--- src/rtl/chrono_button_controller_pkg.sv ---
// Shared constants, FSM encoding and transition function for the chrono button controller.
package chrono_pkg;

  localparam int DEBOUNCE_TICKS_DEF = 5;
  // Debounce counter width; covers DEBOUNCE_TICKS up to 255.
  localparam int CNT_W   = 8;
  localparam int NUM_BTN = 3;

  // Button slots in the debouncer array.
  localparam int BTN_SS  = 0;  // BTN_SOUTH, start/stop
  localparam int BTN_LAP = 1;  // BTN_EAST, lap
  localparam int BTN_RST = 2;  // BTN_NORTH, reset

  typedef enum logic [1:0] {
    ST_STOPPED  = 2'd0,
    ST_RUNNING  = 2'd1,
    ST_LAP_RUN  = 2'd2,
    ST_LAP_STOP = 2'd3
  } state_e;

  // Priority reset > start/stop > lap; losing events are simply dropped.
  function automatic state_e next_state(state_e cur, logic ev_rst, logic ev_ss, logic ev_lap);
    state_e nxt;
    nxt = cur;
    if (ev_rst) begin
      nxt = ST_STOPPED;
    end else if (ev_ss) begin
      case (cur)
        ST_STOPPED:  nxt = ST_RUNNING;
        ST_RUNNING:  nxt = ST_STOPPED;
        ST_LAP_RUN:  nxt = ST_LAP_STOP;
        ST_LAP_STOP: nxt = ST_LAP_RUN;
        default:     nxt = ST_STOPPED;
      endcase
    end else if (ev_lap) begin
      case (cur)
        ST_RUNNING:  nxt = ST_LAP_RUN;
        ST_LAP_RUN:  nxt = ST_RUNNING;
        ST_LAP_STOP: nxt = ST_STOPPED;
        default:     nxt = cur;  // lap ignored while stopped
      endcase
    end
    return nxt;
  endfunction

  function automatic logic is_paused(state_e s);
    return (s == ST_STOPPED) || (s == ST_LAP_STOP);
  endfunction

  function automatic logic is_frozen(state_e s);
    return (s == ST_LAP_RUN) || (s == ST_LAP_STOP);
  endfunction

endpackage

--- src/rtl/chrono_button_controller_if.sv ---
// Button/tick inputs and control outputs of the chrono button controller.
interface chrono_button_controller_if;
  logic       tick_100Hz;
  logic       BTN_SOUTH;
  logic       BTN_EAST;
  logic       BTN_NORTH;
  logic       pause;
  logic       counter_reset;
  logic       lap_freeze;
  logic       lap_capture;
  logic [1:0] state;

  // Board / stimulus side.
  modport master (
    output tick_100Hz, BTN_SOUTH, BTN_EAST, BTN_NORTH,
    input  pause, counter_reset, lap_freeze, lap_capture, state
  );

  // Controller side.
  modport slave (
    input  tick_100Hz, BTN_SOUTH, BTN_EAST, BTN_NORTH,
    output pause, counter_reset, lap_freeze, lap_capture, state
  );
endinterface

--- src/rtl/chrono_button_controller_debouncer.sv ---
// One button: 2-flop synchronizer, tick-paced debounce counter, press pulse.
module button_debouncer
  import chrono_pkg::*;
#(
  parameter int DEBOUNCE_TICKS = DEBOUNCE_TICKS_DEF
) (
  input  logic clk_i,
  input  logic rst_ni,
  input  logic tick_rise_i,
  input  logic btn_i,
  output logic press_o
);

  localparam logic [CNT_W-1:0] LIMIT = CNT_W'(DEBOUNCE_TICKS);

  logic             sync1_q, sync2_q;
  logic             acc_q, acc_d;
  logic             acc_dly_q;
  logic             press_q;
  logic [CNT_W-1:0] cnt_q, cnt_d;

  // Count ticks while the synchronized level disagrees with the accepted one;
  // toggle on the last tick so the counter never goes past LIMIT.
  always_comb begin
    acc_d = acc_q;
    cnt_d = cnt_q;
    if (sync2_q == acc_q) begin
      cnt_d = '0;
    end else if (tick_rise_i) begin
      if (cnt_q >= LIMIT - CNT_W'(1)) begin
        acc_d = ~acc_q;
        cnt_d = '0;
      end else begin
        cnt_d = cnt_q + CNT_W'(1);
      end
    end
  end

  // Synchronizer, accepted level and rising-edge pulse (one cycle after acceptance).
  always_ff @(posedge clk_i) begin
    if (!rst_ni) begin
      sync1_q   <= 1'b0;
      sync2_q   <= 1'b0;
      acc_q     <= 1'b0;
      acc_dly_q <= 1'b0;
      cnt_q     <= '0;
      press_q   <= 1'b0;
    end else begin
      sync1_q   <= btn_i;
      sync2_q   <= sync1_q;
      acc_q     <= acc_d;
      acc_dly_q <= acc_q;
      cnt_q     <= cnt_d;
      press_q   <= acc_q & ~acc_dly_q;
    end
  end

  assign press_o = press_q;

endmodule

--- src/rtl/chrono_button_controller.sv ---
// Stopwatch control: three debounced buttons drive a 4-state run/lap FSM.
module chrono_button_controller
  import chrono_pkg::*;
#(
  parameter int DEBOUNCE_TICKS = DEBOUNCE_TICKS_DEF
) (
  input  logic                          CLK_50M,
  input  logic                          reset_n,
  chrono_button_controller_if.slave     bus
);

  logic               tick_q;
  logic               tick_rise;
  logic [NUM_BTN-1:0] btn_raw;
  logic [NUM_BTN-1:0] press;

  state_e state_q;
  logic   pause_q, lap_freeze_q, counter_reset_q, lap_capture_q;

  // Rising-edge detector on the 100 Hz tick, shared by all buttons.
  always_ff @(posedge CLK_50M) begin
    if (!reset_n) tick_q <= 1'b0;
    else          tick_q <= bus.tick_100Hz;
  end

  assign tick_rise = bus.tick_100Hz & ~tick_q;

  assign btn_raw[BTN_SS]  = bus.BTN_SOUTH;
  assign btn_raw[BTN_LAP] = bus.BTN_EAST;
  assign btn_raw[BTN_RST] = bus.BTN_NORTH;

  for (genvar i = 0; i < NUM_BTN; i++) begin : g_btn
    button_debouncer #(
      .DEBOUNCE_TICKS (DEBOUNCE_TICKS)
    ) u_db (
      .clk_i       (CLK_50M),
      .rst_ni      (reset_n),
      .tick_rise_i (tick_rise),
      .btn_i       (btn_raw[i]),
      .press_o     (press[i])
    );
  end

  // FSM with registered outputs derived from the next state; pulses follow the winning event.
  always_ff @(posedge CLK_50M) begin
    if (!reset_n) begin
      state_q         <= ST_STOPPED;
      pause_q         <= 1'b1;
      lap_freeze_q    <= 1'b0;
      counter_reset_q <= 1'b0;
      lap_capture_q   <= 1'b0;
    end else begin
      state_q         <= next_state(state_q, press[BTN_RST], press[BTN_SS], press[BTN_LAP]);
      pause_q         <= is_paused(next_state(state_q, press[BTN_RST], press[BTN_SS], press[BTN_LAP]));
      lap_freeze_q    <= is_frozen(next_state(state_q, press[BTN_RST], press[BTN_SS], press[BTN_LAP]));
      counter_reset_q <= press[BTN_RST];
      lap_capture_q   <= ~press[BTN_RST] & ~press[BTN_SS] & press[BTN_LAP] &
                         (state_q == ST_RUNNING);
    end
  end

  assign bus.state         = state_q;
  assign bus.pause         = pause_q;
  assign bus.lap_freeze    = lap_freeze_q;
  assign bus.counter_reset = counter_reset_q;
  assign bus.lap_capture   = lap_capture_q;

endmodule

--- src/flat_wrapper.sv ---
// flat-port wrapper written by rule: the top's interface ports become plain ports
module chrono_button_controller_flat import chrono_pkg::*;
#(
  parameter int DEBOUNCE_TICKS = DEBOUNCE_TICKS_DEF
)
  (CLK_50M, reset_n, bus_tick_100Hz, bus_BTN_SOUTH, bus_BTN_EAST, bus_BTN_NORTH, bus_pause, bus_counter_reset, bus_lap_freeze, bus_lap_capture, bus_state);
  chrono_button_controller_if bus_i ();
  input  logic CLK_50M;
  input  logic reset_n;
  input wire logic [$bits(bus_i.tick_100Hz)-1:0] bus_tick_100Hz;
  input wire logic [$bits(bus_i.BTN_SOUTH)-1:0] bus_BTN_SOUTH;
  input wire logic [$bits(bus_i.BTN_EAST)-1:0] bus_BTN_EAST;
  input wire logic [$bits(bus_i.BTN_NORTH)-1:0] bus_BTN_NORTH;
  output wire logic [$bits(bus_i.pause)-1:0] bus_pause;
  output wire logic [$bits(bus_i.counter_reset)-1:0] bus_counter_reset;
  output wire logic [$bits(bus_i.lap_freeze)-1:0] bus_lap_freeze;
  output wire logic [$bits(bus_i.lap_capture)-1:0] bus_lap_capture;
  output wire logic [$bits(bus_i.state)-1:0] bus_state;
  assign bus_i.tick_100Hz = bus_tick_100Hz;
  assign bus_i.BTN_SOUTH = bus_BTN_SOUTH;
  assign bus_i.BTN_EAST = bus_BTN_EAST;
  assign bus_i.BTN_NORTH = bus_BTN_NORTH;
  assign bus_pause = bus_i.pause;
  assign bus_counter_reset = bus_i.counter_reset;
  assign bus_lap_freeze = bus_i.lap_freeze;
  assign bus_lap_capture = bus_i.lap_capture;
  assign bus_state = bus_i.state;
  chrono_button_controller #(.DEBOUNCE_TICKS(DEBOUNCE_TICKS)) u_core (.CLK_50M(CLK_50M), .reset_n(reset_n), .bus(bus_i));
endmodule
--- config.mk ---
export PLATFORM = asap7
export DESIGN_NAME = chrono_button_controller_flat
export DESIGN_NICKNAME = d
export VERILOG_FILES = /design/src/rtl/chrono_button_controller_pkg.sv /design/src/rtl/chrono_button_controller_if.sv /design/src/rtl/chrono_button_controller_debouncer.sv /design/src/rtl/chrono_button_controller.sv /design/src/flat_wrapper.sv
export SDC_FILE = /design/constraint.sdc
export NUM_CORES = 1
export LEC_CHECK = 0
export BUFFER_PORTS_ARGS = -buffer_cell BUFx2_ASAP7_75t_R
export CAP_MARGIN = 20
export CORE_ASPECT_RATIO = 1.5
export CORE_MARGIN = 1
export CORE_UTILIZATION = 50
export CORNER = BC
export DETAILED_ROUTE_END_ITERATION = 16
export PLACE_DENSITY = 0.73
export SYNTH_ARGS = -nofsm -noshare
export SYNTH_HDL_FRONTEND = slang
export SYNTH_SLANG_ARGS = --single-unit
--- constraint.sdc ---
# times in ps, capacitances in fF
create_clock -name CLK_50M -period 120 [get_ports CLK_50M]
set_input_delay 12 -clock CLK_50M [delete_from_list [all_inputs] [get_ports CLK_50M]]
set_output_delay 12 -clock CLK_50M [all_outputs]
set_load 1 [all_outputs]
--- asap7_excerpts/config.mk ---
# Some lines of asap7/config.mk
# A value set with ?= is a default, which the design's own settings replace.
export DONT_USE_CELLS          = *x1p*_ASAP7* *xp*_ASAP7*
export DONT_USE_CELLS          += SDF* ICG*
export MIN_ROUTING_LAYER       ?= M2
export MIN_CLK_ROUTING_LAYER   ?= M4
export MAX_ROUTING_LAYER       ?= M7
--- asap7_excerpts/tech.lef ---
# Some lines of asap7/lef/asap7_tech_1x_201209.lef
LAYER M1
  TYPE ROUTING ;
  DIRECTION VERTICAL ;
  PITCH 0.036 ;
  WIDTH 0.018 ;
END M1
LAYER M2
  TYPE ROUTING ;
  DIRECTION HORIZONTAL ;
  WIDTH 0.018 ;
  PITCH 0.045 0.036 ;
END M2
LAYER M3
  TYPE ROUTING ;
  DIRECTION VERTICAL ;
  PITCH 0.036 ;
  WIDTH 0.018 ;
END M3
LAYER M4
  TYPE ROUTING ;
  DIRECTION HORIZONTAL ;
  PITCH 0.048 ;
  WIDTH 0.024 ;
END M4
LAYER M5
  TYPE ROUTING ;
  DIRECTION VERTICAL ;
  PITCH 0.048 ;
  WIDTH 0.024 ;
END M5
LAYER M6
  TYPE ROUTING ;
  DIRECTION HORIZONTAL ;
  PITCH 0.064 ;
  WIDTH 0.032 ;
END M6
LAYER M7
  TYPE ROUTING ;
  DIRECTION VERTICAL ;
  PITCH 0.064 ;
  WIDTH 0.032 ;
  TYPE ROUTING ;
  DIRECTION VERTICAL ;
END M7
# Some lines of asap7/lef/asap7sc7p5t_28_R_1x_220121a.lef
SITE asap7sc7p5t
  CLASS CORE ;
  SIZE 0.054 BY 0.270 ;
END asap7sc7p5t
--- asap7_excerpts/setRC.tcl ---
# Some lines of asap7/setRC.tcl
# kohm/um and fF/um, for estimates until the routed wires are extracted.
set_layer_rc -layer M2 -resistance 4.62311E-02 -capacitance 1.84542E-01
set_layer_rc -layer M3 -resistance 3.63251E-02 -capacitance 1.53955E-01
set_layer_rc -layer M4 -resistance 2.03083E-02 -capacitance 1.89434E-01
set_layer_rc -layer M5 -resistance 1.93005E-02 -capacitance 1.71593E-01
set_layer_rc -layer M6 -resistance 1.18619E-02 -capacitance 1.76146E-01
set_layer_rc -layer M7 -resistance 1.25311E-02 -capacitance 1.47030E-01
set_wire_rc -signal -resistance 3.23151E-02 -capacitance 1.73323E-01
set_wire_rc -clock -resistance 5.13971E-02 -capacitance 1.44549E-01
--- asap7_excerpts/cells.lib ---
/* Excerpt of the cell library that the flow read, with its values unchanged. It holds, for a
   selection of cell families, the type with the most total area after synthesis of run 1. It also
   covers part of the worst setup path after synthesis of run 1. Delay tables are given for some
   arcs of that path, cut to the rows and columns near its slews and loads. The other tables are
   samples, cut to their first index points. Units and nominal conditions, the same in each file,
   are given once. Everything else is left out. */
/* asap7/lib/NLDM/asap7sc7p5t_INVBUF_RVT_FF_nldm_220122.lib.gz */
library (asap7sc7p5t_INVBUF_RVT_FF_nldm_211120) {
  delay_model : table_lookup;
  capacitive_load_unit (1,ff);
  leakage_power_unit : "1pW";
  time_unit : "1ps";
  voltage_unit : "1V";
  nom_temperature : 0;
  nom_voltage : 0.77;
  operating_conditions (PVT_0P77V_0C) {
    process : 1;
    temperature : 0;
    voltage : 0.77;
  }
  cell (INVx1_ASAP7_75t_R) {
    area : 0.04374;
    leakage_power () {
      value : 32.6162;
    }
    pin (Y) {
      direction : output;
      function : "!A";
    }
    pin (A) {
      direction : input;
      capacitance : 0.683716;
    }
  }
}
/* asap7/lib/NLDM/asap7sc7p5t_OA_RVT_FF_nldm_211120.lib.gz */
library (asap7sc7p5t_OA_RVT_FF_nldm_211120) {
  lu_table_template (delay_template_7x7_x1) {
    variable_1 : input_net_transition;
    variable_2 : total_output_net_capacitance;
  }
  cell (OA211x2_ASAP7_75t_R) {
    area : 0.11664;
    pin (Y) {
      direction : output;
      function : "(A1 * B * C) + (A2 * B * C)";
      timing () {
        related_pin : "A2";
        timing_sense : positive_unate;
        timing_type : combinational;
        cell_rise (delay_template_7x7_x1) {
          index_1 ("10, 20");
          index_2 ("1.44, 2.88");
          values ( \
            "20.1129, 22.9737", \
            "22.9453, 25.7867" \
          );
        }
      }
    }
    pin (A1) {
      direction : input;
      capacitance : 0.541166;
    }
    pin (A2) {
      direction : input;
      capacitance : 0.570419;
    }
    pin (B) {
      direction : input;
      capacitance : 0.437017;
    }
    pin (C) {
      direction : input;
      capacitance : 0.447261;
    }
  }
}
/* asap7/lib/NLDM/asap7sc7p5t_SIMPLE_RVT_FF_nldm_211120.lib.gz */
library (asap7sc7p5t_SIMPLE_RVT_FF_nldm_250407) {
  lu_table_template (delay_template_7x7) {
    variable_1 : input_net_transition;
    variable_2 : total_output_net_capacitance;
  }
  cell (AND2x2_ASAP7_75t_R) {
    area : 0.08748;
    cell_leakage_power : 91.3895;
    leakage_power () {
      value : 91.3895;
    }
    pin (Y) {
      direction : output;
      function : "(A * B)";
    }
    pin (A) {
      direction : input;
      capacitance : 0.565527;
    }
    pin (B) {
      direction : input;
      capacitance : 0.577011;
    }
  }
  cell (AND3x2_ASAP7_75t_R) {
    area : 0.10206;
    pin (Y) {
      direction : output;
      function : "(A * B * C)";
      timing () {
        related_pin : "A";
        timing_sense : positive_unate;
        timing_type : combinational;
        cell_rise (delay_template_7x7) {
          index_1 ("5, 10, 20");
          index_2 ("1.44, 2.88");
          values ( \
            "19.7908, 22.7188", \
            "21.0839, 24.0122", \
            "23.8646, 26.776" \
          );
        }
      }
    }
    pin (A) {
      direction : input;
      capacitance : 0.654126;
    }
    pin (B) {
      direction : input;
      capacitance : 0.612335;
    }
    pin (C) {
      direction : input;
      capacitance : 0.645518;
    }
  }
  cell (NAND2x2_ASAP7_75t_R) {
    area : 0.1458;
    pin (Y) {
      direction : output;
      function : "(!A) + (!B)";
      timing () {
        related_pin : "A";
        timing_sense : negative_unate;
        timing_type : combinational;
        cell_rise (delay_template_7x7) {
          index_1 ("20, 40, 80");
          index_2 ("1.44, 2.88, 5.76");
          values ( \
            "12.2252, 14.6549, 18.7669", \
            "16.3774, 19.5022, 24.8643", \
            "22.4811, 26.5498, 33.5988" \
          );
        }
      }
    }
    pin (A) {
      direction : input;
      capacitance : 2.09909;
    }
    pin (B) {
      direction : input;
      capacitance : 2.22176;
    }
  }
  cell (XOR2x2_ASAP7_75t_R) {
    area : 0.16038;
    cell_leakage_power : 157.72;
    leakage_power () {
      value : 157.72;
    }
    pin (Y) {
      direction : output;
      function : "(A * !B) + (!A * B)";
    }
    pin (A) {
      direction : input;
      capacitance : 0.995826;
    }
    pin (B) {
      direction : input;
      capacitance : 1.08174;
    }
  }
}
/* asap7/lib/NLDM/asap7sc7p5t_SEQ_RVT_FF_nldm_220123.lib */
library (asap7sc7p5t_SEQ_RVT_FF_nldm_220123) {
  lu_table_template (delay_template_7x7) {
    variable_1 : input_net_transition;
    variable_2 : total_output_net_capacitance;
  }
  power_lut_template (passive_power_template_7x1) {
    variable_1 : input_transition_time;
  }
  cell (DFFHQNx1_ASAP7_75t_R) {
    area : 0.2916;
    leakage_power () {
      value : 150.698;
    }
    pin (QN) {
      direction : output;
      function : "IQN";
      timing () {
        related_pin : "CLK";
        timing_sense : non_unate;
        timing_type : rising_edge;
        cell_fall (delay_template_7x7) {
          index_1 ("5, 10, 20");
          index_2 ("1.44, 2.88");
          values ( \
            "35.789, 41.5655", \
            "37.3171, 43.095", \
            "40.0331, 45.8049" \
          );
        }
      }
    }
    pin (CLK) {
      direction : input;
      capacitance : 0.52201;
      internal_power () {
        when : "(!D * !QN)";
        fall_power (passive_power_template_7x1) {
          index_1 ("5, 10, 20");
          values ( \
            "0.729938, 0.724046, 0.718802" \
          );
        }
      }
    }
    pin (D) {
      direction : input;
      capacitance : 0.62135;
    }
    ff (IQN,IQNN) {
      clocked_on : "CLK";
      next_state : "!D";
    }
  }
}
**The excerpt's cells in the synthesized netlist of run 1**

Cells by type:

| library cell | count | total area (µm²) |
|---|---|---|
| DFFHQNx1 | 30 | 8.748 |
| AND2x2 | 15 | 1.312 |
| XOR2x2 | 6 | 0.962 |
| INVx1 | 19 | 0.831 |
| OA211x2 | 4 | 0.467 |
| AND3x2 | 3 | 0.306 |
| NAND2x2 | 1 | 0.146 |
| types not in the excerpt (14) | 40 | 4.257 |
| total | 118 | 17.029 |

**Worst setup path after synthesis of run 1, arc by arc**

Ideal clock, no wire load.

- Path type: register -> register
- Clock arrival at the launching flip-flop: 0.0 ps

Arc by arc:

| library cell | pins | edge in and out | slew at the input (ps) | load capacitance (fF) | cell delay (ps) |
|---|---|---|---|---|---|
| DFFHQNx1 | CLK to QN | rise to fall | 0.0 | 2.04 | 36.7 |
| NAND2x2 | A to Y | fall to rise | 20.4 | 3.30 | 15.4 |
| BUFx6f | A to Y | rise to rise | 17.7 | 7.03 | 17.0 |
| OA211x2 | A2 to Y | rise to rise | 10.6 | 1.86 | 21.1 |
| AND3x2 | A to Y | rise to rise | 11.7 | 0.62 | 19.9 |

- Data arrival time: 110.1 ps
- Data required time: 104.8 ps
- Slack: -5.3 ps

==> metrics.txt, run 1 <==
drt pass-1 iters=4; grt ovf=0; CTS Root Cell=BUFx2; leading cell type in the layout, fill and taps excluded=DFFHQNx1; antenna viol nets, final=0; CTS sink count=30; Worst-path clk slew=22 ps; power density cells=30100 nW/um^2; crit end category=flip-flop; Port-buffer cells=11; Synth Instances=118; Pleak=around 14 nW; failing checks=negative setup slack; Routed WL=236 microns; CTS max path bufs=2; unrepaired setup endpoints after global routing=true; final worst slack=-8.80 ps; Total GRT Usage=between 5 and 6%; M2 wire length=around 80 microns; critical path depth=4; top cell type by total area after synthesis=DFFHQNx1; share of post-route cells with drive strength above 1=approximately 55%; via count=993; Ys Warns=1; Synth Net Count=124; Clock Latency Late Sink=approximately 37 ps; Row Count=26; GR M2 Demand/Resource=9.65%; Final TNS setup=-74.2 ps; Die Y=9.15 microns; post-detail-place hpwl=between 150 and 200 microns; post-layout min period=129 ps; CTS Buf Count=5; total die area=~62 sq um; DR WL M4=17 microns; Max transition margin=about nine tenths; vias per cell=4.75; Critical Path RT=156 ps; final hold violations=0; Die X=about 6.8 microns; flops & latches, synth=30; Netlist cell types=21; Crit-path slowest cell=DFFHQNx2; I/O pin cnt=12; most frequent cells in the layout=DFFHQNx1, BUFx2, INVx1; Worst Reg-to-Reg Cells=4; P&R area growth vs syn=27.8%; crit-path cells=NAND2x2 > BUFx3 > NOR3x1 > OA21x2; Core ar.=approximately 33 sq um; critical path arrival=165 ps; ANT cells=0; synth top area cells=DFFHQNx1, AND2x2, XOR2x2; Final Instance Area=21.8 sq um; critical path fanouts, max=9; Synth Cell Area=17.0 sq um; crit path buf inv count=1; M3 wire len=131 microns; global-route track usage on M4=3.06%; starting DRC count in detailed routing=31; fin. max-slew vios=0; first-pass GRT wire length=418 microns; vias in the first global route=1065; Final GP Congestion=0.511; Final setup viols=14; CP max stage delay=56 ps; global route hottest layer=M3; H-Tree Depth=2; status=finished with violations; TritonCTS clock tree=done; drt wl/cell=about 1.1 microns; worst hold-check path type=input pin to flip-flop; Max-Cap Viols=0; Placed Area=19.6 sq um; placed cells=185; DR DRC count=0; hold depth=4; CP Launch Type=flip-flop; Top Family by Delay on Critical Path=flip-flops; final non-filler cell total=209; Core Util, Final=66.0%; Initial Util=roughly half; FMAX=7760 MHz; largest net degree at the start of global routing=17; crit share post-route=107%; worst-margin pin slew=38.3 ps; worst vdd ir=8.23 mV; M3 Use GR=11.5%; dpl ws=-22.1 ps; top cell type's share of synthesized area=51.4%; Mean Syn Cell Area=0.144 sq um; WS Path Type=flip-flop to flip-flop; Clock Skews=2.68 ps; sequential-to-total area share from yosys stat=approximately half; Nets=between 150 and 200
-- cell families after synthesis --
logic type             share of synthesized area [%]
AO/OA/AOI/OAI                                   9.85
XOR/XNOR                                        7.53
AND/OR/NAND/NOR                                 22.9
flip-flops                                      51.4
buffers and inverters                           8.30
-- power by group --
part	internal, W	switching, W	leakage [nW]
clock network	0.0000848	0.000136	0.402
logic	0.0000295	0.0000214	8.88
registers	0.000378	0.00000440	4.92
total	0.000492	0.000162	14.2
-- synthesized netlist by cell type --
cell,number
DFFHQNx1,30
INVx1,19
AND2x2,15
AND3x1,9
OAI21x1,6
XOR2x2,6
OA21x2,5
OA211x2,4
AND3x2,3
NOR3x1,3
OR3x1,3
OR3x2,3
BUFx2,2
BUFx6f,2
XNOR2x2,2
BUFx3,1
INVx2,1
NAND2x1,1
NAND2x2,1
NOR2x1,1
OR3x4,1
-- worst paths after layout --
path	from	end	slack, ps
worst max-delay path	u_core.tick_q	u_core.g_btn[0].u_db.cnt_q[2]	-9
worst min-delay path	bus_BTN_EAST	u_core.g_btn[1].u_db.sync1_q	8
worst max register to register	u_core.tick_q	u_core.g_btn[0].u_db.cnt_q[2]	-9
worst min register to register	u_core.g_btn[0].u_db.acc_dly_q	u_core.g_btn[0].u_db.press_o	31
-- layout make-up --
cell class | instances | area (sq um)
Inverter | 20 | 0.904
Clock inverter | 2 | 0.146
Fill cell | 165 | 11.2
Tap cell | 52 | 1.52
Multi-Input combinational cell | 65 | 7.16
Sequential cell | 30 | 8.76
Clock buffer | 6 | 0.481
Timing Repair Buffer | 34 | 2.80
-- state kept, by name (all words and copies together), names as in the netlist, 3 cells and up --
register                     cells
u_core.g_btn.u_db.cnt_q          9
u_core.g_btn.u_db.acc_dly_q      3
u_core.g_btn.u_db.sync1_q        3
u_core.g_btn.u_db.sync2_q        3
u_core.g_btn.u_db.acc_q          3
u_core.g_btn.u_db.press_o        3
-- routing by layer --
| layer | share of wire [%] | vias up |
|---|---|---|
| M3 | 56 | 29 |
| M7 | 0 | - |
| M4 | 7.2 | 9 |
| M5 | 3.4 | 0 |
| M1 | - | 447 |
| M6 | 0 | 0 |
| M2 | 34 | 508 |
-- stage by stage --
step           hold WS [ps]  total power [W]
2_1_floorplan          14.2         0.000428
3_3_place_gp           25.8         0.000435
3_5_place_dp           25.9         0.000436
4_1_cts                6.82         0.000658
5_1_grt                6.42         0.000670
6_report               7.89         0.000654
-- worst reg2reg max path, stage by stage (launching register included) --
cell	delay (ps)
DFFHQNx2	56
NAND2x2	25
BUFx3	19
NOR3x1	10
OA21x2	18
-- what timing repair did --
item / CTS / global route
hold buffers: 8 / 0
pin swaps: 10 / 3
cloned: 2 / 0
endpoints found under the hold margin: 4 / 0
gates resized for setup: 7 / 1
setup buffers: 5 / 1
endpoints found under the setup margin: 15 / 16
Note: power is estimated with default switching activity, not from simulation.
==> run 2: changes to the inputs <==
--- a/config.mk
+++ b/config.mk
@@ -9,10 +9,10 @@
 export CAP_MARGIN = 20
 export CORE_ASPECT_RATIO = 1.5
 export CORE_MARGIN = 1
-export CORE_UTILIZATION = 50
+export CORE_UTILIZATION = 48
 export CORNER = BC
 export DETAILED_ROUTE_END_ITERATION = 16
-export PLACE_DENSITY = 0.73
+export PLACE_DENSITY = 0.71
 export SYNTH_ARGS = -nofsm -noshare
 export SYNTH_HDL_FRONTEND = slang
 export SYNTH_SLANG_ARGS = --single-unit
==> metrics.txt, run 2 (synthesis gave the netlist of run 1 again) <==
status=finished with violations (unchanged); failing checks=negative setup slack (unchanged); Nets=159 (was 162); critical path fanouts, max=6 (was 9); Max transition margin=88.1% (was 88.0%); Core Util, Final=63.5% (was 66.0%); Top reg by flops=u_core.g_btn.u_db.cnt_q (unchanged); Final setup viols=10 (was 14); Final TNS setup=-50.6 ps (was -74.2 ps); share of post-route cells with drive strength above 1=54.5% (was 55.4%); Clock Skews=3.04 ps (was 2.68 ps); drt wl/cell=1.12 microns (was 1.13 microns); Clock Latency Late Sink=37 ps (about the same); I/O pin cnt=12 (unchanged); vias in the first global route=1007 (was 1065); total die area=63.8 sq um (was 61.9 sq um); CTS Buf Count=5 (unchanged); Total GRT Usage=4.94% (was 5.45%); crit share post-route=109% (was 107%); via count=990 (was 993); grt ovf=0 (unchanged); max reg flops=9 (unchanged); Port-buffer cells=11 (unchanged); post-layout min period=130 ps (was 129 ps); FMAX=7680 MHz (was 7760 MHz); CP Launch Type=flip-flop (unchanged); leading cell type in the layout, fill and taps excluded=DFFHQNx1 (unchanged); final worst slack=-10.2 ps (was -8.80 ps); Die Y=9.30 microns (was 9.15 microns); worst-margin pin slew=37.9 ps (was 38.3 ps); Pleak=13.9 nW (was 14.2 nW); ANT cells=0 (unchanged); Final GP Congestion=0.501 (was 0.511); CTS sink count=30 (unchanged); CTS Root Cell=BUFx2 (unchanged); worst vdd ir=10.1 mV (was 8.23 mV); Row Count=26 (unchanged); post-detail-place hpwl=171 microns (was 166 microns); drt pass-1 iters=3 (was 4); power density cells=30300 nW/um^2 (was 30100 nW/um^2); Die X=6.86 microns (was 6.77 microns); Routed WL=231 microns (was 236 microns); M3 wire len=124 microns (was 131 microns); starting DRC count in detailed routing=16 (was 31); DR WL M4=14 microns (was 17 microns); CTS max path bufs=2 (unchanged); Max-Cap Viols=0 (unchanged); final hold violations=0 (unchanged); most frequent cells in the layout=DFFHQNx1, BUFx2, INVx1 (unchanged); P&R area growth vs syn=25.8% (was 27.8%); antenna viol nets, final=0 (unchanged); worst hold-check path type=input pin to flip-flop (unchanged); first-pass GRT wire length=396 microns (was 418 microns); Critical Path RT=149 ps (was 156 ps); DR DRC count=0 (unchanged); WS Path Type=flip-flop to flip-flop (unchanged); M2 wire length=85 microns (was 80 microns); critical path arrival=159 ps (was 165 ps); Worst-path clk slew=21 ps (was 22 ps); Core ar.=33.7 sq um (was 33.0 sq um); unrepaired setup endpoints after global routing=true (unchanged); largest net degree at the start of global routing=18 (was 17); TritonCTS clock tree=done (unchanged); fin. max-slew vios=0 (unchanged); Final Instance Area=21.4 sq um (was 21.8 sq um); vias per cell=4.81 (was 4.75); Placed Area=19.7 sq um (was 19.6 sq um); H-Tree Depth=2 (unchanged); Initial Util=50.5% (was 51.6%); crit end category=flip-flop (unchanged)
[run 2: cell count changes in the layout (fill, tap and decap cells not counted)]
cell	previous run	this run
BUFx4f	1	2
NAND2x2	3	2
BUFx3	17	15
BUFx6f	1	0
[run 2: worst max-delay path, cell delays in order (launching register included)]
cell	delay [ps]
DFFHQNx2	52
NAND2x2	20
BUFx3	19
OR3x2	13
AND3x2	19
[run 2: worst paths after layout]
| path | start | endpoint | slack [ps] | cells past startpoint |
|---|---|---|---|---|
| setup / recovery | u_core.tick_q | u_core.g_btn[0].u_db.cnt_q[1] | -10 | 4 |
| hold / removal | bus_tick_100Hz | u_core.tick_q | 7 | 3 |
| setup reg to reg | u_core.tick_q | u_core.g_btn[0].u_db.cnt_q[1] | -10 | 4 |
| hold reg to reg | u_core.g_btn[0].u_db.acc_dly_q | u_core.g_btn[0].u_db.press_o | 33 | 1 |
[run 2: final cells by class]
type,instances,area (sq um)
inverter,20,0.904
clock buffer,6,0.481
fill,182,12.3
timing repair buffer,32,2.60
multi-input combinational,64,7.01
clock inverter,2,0.146
sequential,30,8.76
tap,52,1.52
[run 2: power breakdown]
part	switching (W)	total (W)	internal, W	leakage (nW)
Sequential	0.00000389	0.000382	0.000378	4.92
Clock	0.000136	0.000221	0.0000848	0.402
Combinational	0.0000203	0.0000468	0.0000265	8.54
Total	0.000160	0.000650	0.000489	13.9
[run 2: through the flow]
step / power (W) / instances / hold slack, ps / worst slack, ps
6_report: 0.000650 / 206 / 6.55 / -10.2
3_5_place_dp: 0.000436 / 186 / 25.9 / -11.6
2_1_floorplan: 0.000428 / 118 / 14.2 / -4.44
3_3_place_gp: 0.000435 / 186 / 25.8 / -9.40
4_1_cts: 0.000649 / 204 / 0.272 / -8.17
5_1_grt: 0.000666 / 206 / 5.20 / -12.3
[run 2: routing by layer]
layer  GRT usage, %  part of all wire (%)
M6                0                     0
M2             8.25                    37
M5             2.26                   3.5
M4             2.91                   6.1
M7                0                     0
M3             10.6                    54
[run 2: timing repair]
item | 4_1_cts | 5_1_grt
hold buffers | 7 | 1
hold endpoints to repair | 4 | 1
setup buffers | 3 | 0
pin swaps | 0 | 3
gates cloned | 0 | 1
resized for setup | 1 | 6
endpoints found under the setup margin | 10 | 15
==> run 3: changes to the inputs <==
--- a/config.mk
+++ b/config.mk
@@ -12,7 +12,7 @@
 export CORE_UTILIZATION = 48
 export CORNER = BC
 export DETAILED_ROUTE_END_ITERATION = 16
-export PLACE_DENSITY = 0.71
+export PLACE_DENSITY = 0.75
 export SYNTH_ARGS = -nofsm -noshare
 export SYNTH_HDL_FRONTEND = slang
 export SYNTH_SLANG_ARGS = --single-unit
==> metrics.txt, run 3 (synthesis gave the netlist of run 1 again) <==
DR DRC count=0 (unchanged); Die X=6.86 microns (unchanged); max reg flops=9 (unchanged); worst hold slack=4.22 ps (was 6.55 ps); share of post-route cells with drive strength above 1=52.9% (was 54.5%); Internal Power=0.000547 W (was 0.000489 W); Worst Hold Launch=bus_tick_100Hz (unchanged); Total GRT Usage=4.86% (was 4.94%); power density cells=32500 nW/um^2 (was 30300 nW/um^2); first-pass GRT wire length=401 microns (was 396 microns); Final GP Congestion=0.488 (was 0.501); Clock Skews=2.53 ps (was 3.04 ps); crit-path cells=NAND2x1 > BUFx3 > NOR3x1 > OA21x2 (was NAND2x2 > BUFx3 > OR3x2 > AND3x2); worst hold-check path type=input pin to flip-flop (unchanged); drt pass-1 iters=1 (was 3); worst r2r src=u_core.tick_q (unchanged); largest net degree at the start of global routing=14 (was 18); Max-Cap Viols=0 (unchanged); worst-margin pin slew=39.9 ps (was 37.9 ps); FMAX=7890 MHz (was 7680 MHz); status=finished with violations (unchanged); Nets=158 (was 159); drt wl/cell=1.13 microns (was 1.12 microns); starting DRC count in detailed routing=0 (was 16); CP Launch Type=flip-flop (unchanged); CTS max path bufs=2 (unchanged); share of power burned in registers=54.6% (was 58.8%); CTS Root Cell=BUFx2 (unchanged); CTS sink count=30 (unchanged); critical path arrival=163 ps (was 159 ps); final hold violations=0 (unchanged); Die Y=9.30 microns (unchanged); crit path buf inv count=1 (unchanged); Comb power frac=6.7% (was 7.2%); Routed WL=232 microns (was 231 microns); WS Path Type=flip-flop to flip-flop (unchanged); Port-buffer cells=11 (unchanged); Initial Util=50.5% (unchanged); Final TNS setup=-40.9 ps (was -50.6 ps); total die area=63.8 sq um (unchanged); vias per cell=4.85 (was 4.81); Seq. cell area=8.75 sq um (was 8.76 sq um); Worst-path clk slew=21 ps (about the same); CP startpoint=u_core.tick_q (unchanged); CTS Buf Count=5 (unchanged); critical path fanouts, max=7 (was 6); Top Family by Delay on Critical Path=flip-flops (unchanged); Final setup viols=11 (was 10); vias in the first global route=1010 (was 1007); crit share post-route=106% (was 109%); TritonCTS clock tree=done (unchanged); area occupied by multi-input gates=6.95 sq um (was 7.01 sq um); P&R area growth vs syn=26.2% (was 25.8%); final worst slack=-6.72 ps (was -10.2 ps); CP max stage delay=48 ps (was 52 ps); P_sw=0.000152 W (was 0.000160 W); antenna viol nets, final=0 (unchanged); Pleak=14.0 nW (was 13.9 nW); Max transition margin=87.5% (was 88.1%); via count=995 (was 990); I/O pin cnt=12 (unchanged); Switching Fraction=21.7% (was 24.7%); Top reg by flops=u_core.g_btn.u_db.cnt_q (unchanged); Clock Latency Late Sink=36 ps (was 37 ps); Filler Cell Count=179 (was 182); leading cell type in the layout, fill and taps excluded=DFFHQNx1 (unchanged); worst vdd ir=10.3 mV (was 10.1 mV); Crit-path slowest cell=DFFHQNx1 (was DFFHQNx2); Row Count=26 (unchanged); H-Tree Depth=2 (unchanged); Clk network pwr share=38.7% (was 34.0%); dpl ws=-15.1 ps (was -11.6 ps); post-layout min period=127 ps (was 130 ps); grt ovf=0 (unchanged); ANT cells=0 (unchanged); failing checks=negative setup slack (unchanged); most frequent cells in the layout=DFFHQNx1, BUFx2, INVx1 (unchanged); fin. max-slew vios=0 (unchanged); post-detail-place hpwl=167 microns (was 171 microns); crit end category=flip-flop (unchanged); Critical Path RT=156 ps (was 149 ps); Core ar.=33.7 sq um (unchanged); unrepaired setup endpoints after global routing=true (unchanged)
[run 3: cell types whose count changed in the layout (fill, tap and decap cells not counted), moves of 2 or more]
| cell | change |
|---|---|
| INVx3 | -2 |
| BUFx3 | -3 |
| BUFx2 | +2 |
| BUFx6f | +2 |
[run 3: worst min-delay path, cell delays in order]
cell	delay (ps)
BUFx2	11
BUFx2	16
AND2x2	15
[run 3: worst paths after layout]
path / end / slack, ps / cells past startpoint
hold reg to reg: u_core.g_btn[0].u_db.press_o / 31 / 1
setup reg to reg: u_core.g_btn[2].u_db.cnt_q[2] / -7 / 4
hold / removal: u_core.tick_q / 4 / 3
setup / recovery: u_core.g_btn[2].u_db.cnt_q[2] / -7 / 4
[run 3: timing repair]
| action | 4_1_cts | 5_1_grt |
|---|---|---|
| setup endpoints to repair | 15 | 16 |
| gates resized for setup | 3 | 4 |
| cloned | 1 | 0 |
| hold buffers | 8 | 0 |
| endpoints found under the hold margin | 12 | 0 |
| pin swaps | 5 | 3 |
| setup buffers | 2 | 2 |
[run 3: metrics by stage]
step	area [sq um]	util (%)	power, W	cells
CTS	21.3	63.2	0.000699	204
floorplan	17.0	-	0.000428	118
detailed placement	19.6	58.1	0.000436	185
finish	21.5	63.7	0.000699	205
global route	21.5	63.7	0.000712	205
global placement	19.6	58.1	0.000435	185
[run 3: area by class of cell]
cell class	count	area share [%]
multi-input combinational	64	32.4
tap	52	7.06
sequential	30	40.7
inverter	20	4.21
clock buffer	8	3.66
timing repair buffer	31	12.0
[run 3: per-layer routing]
layer / routed length (microns) / up-vias / global-route usage, %
M1: - / 439 / -
M2: 84 / 523 / 7.83
M3: 126 / 21 / 10.7
M4: 13 / 12 / 2.66
M5: 8 / 0 / 2.39
M6: 0 / 0 / 0
M7: 0 / - / 0
[run 3: power groups by stage]
stage,Sequential [W],Combinational (W),Clock [W]
finish,0.000382,0.0000468,0.000270
global route,0.000382,0.0000487,0.000282
CTS,0.000382,0.0000468,0.000271
floorplan,0.000396,0.0000321,0
global placement,0.000396,0.0000390,0
detailed placement,0.000396,0.0000394,0
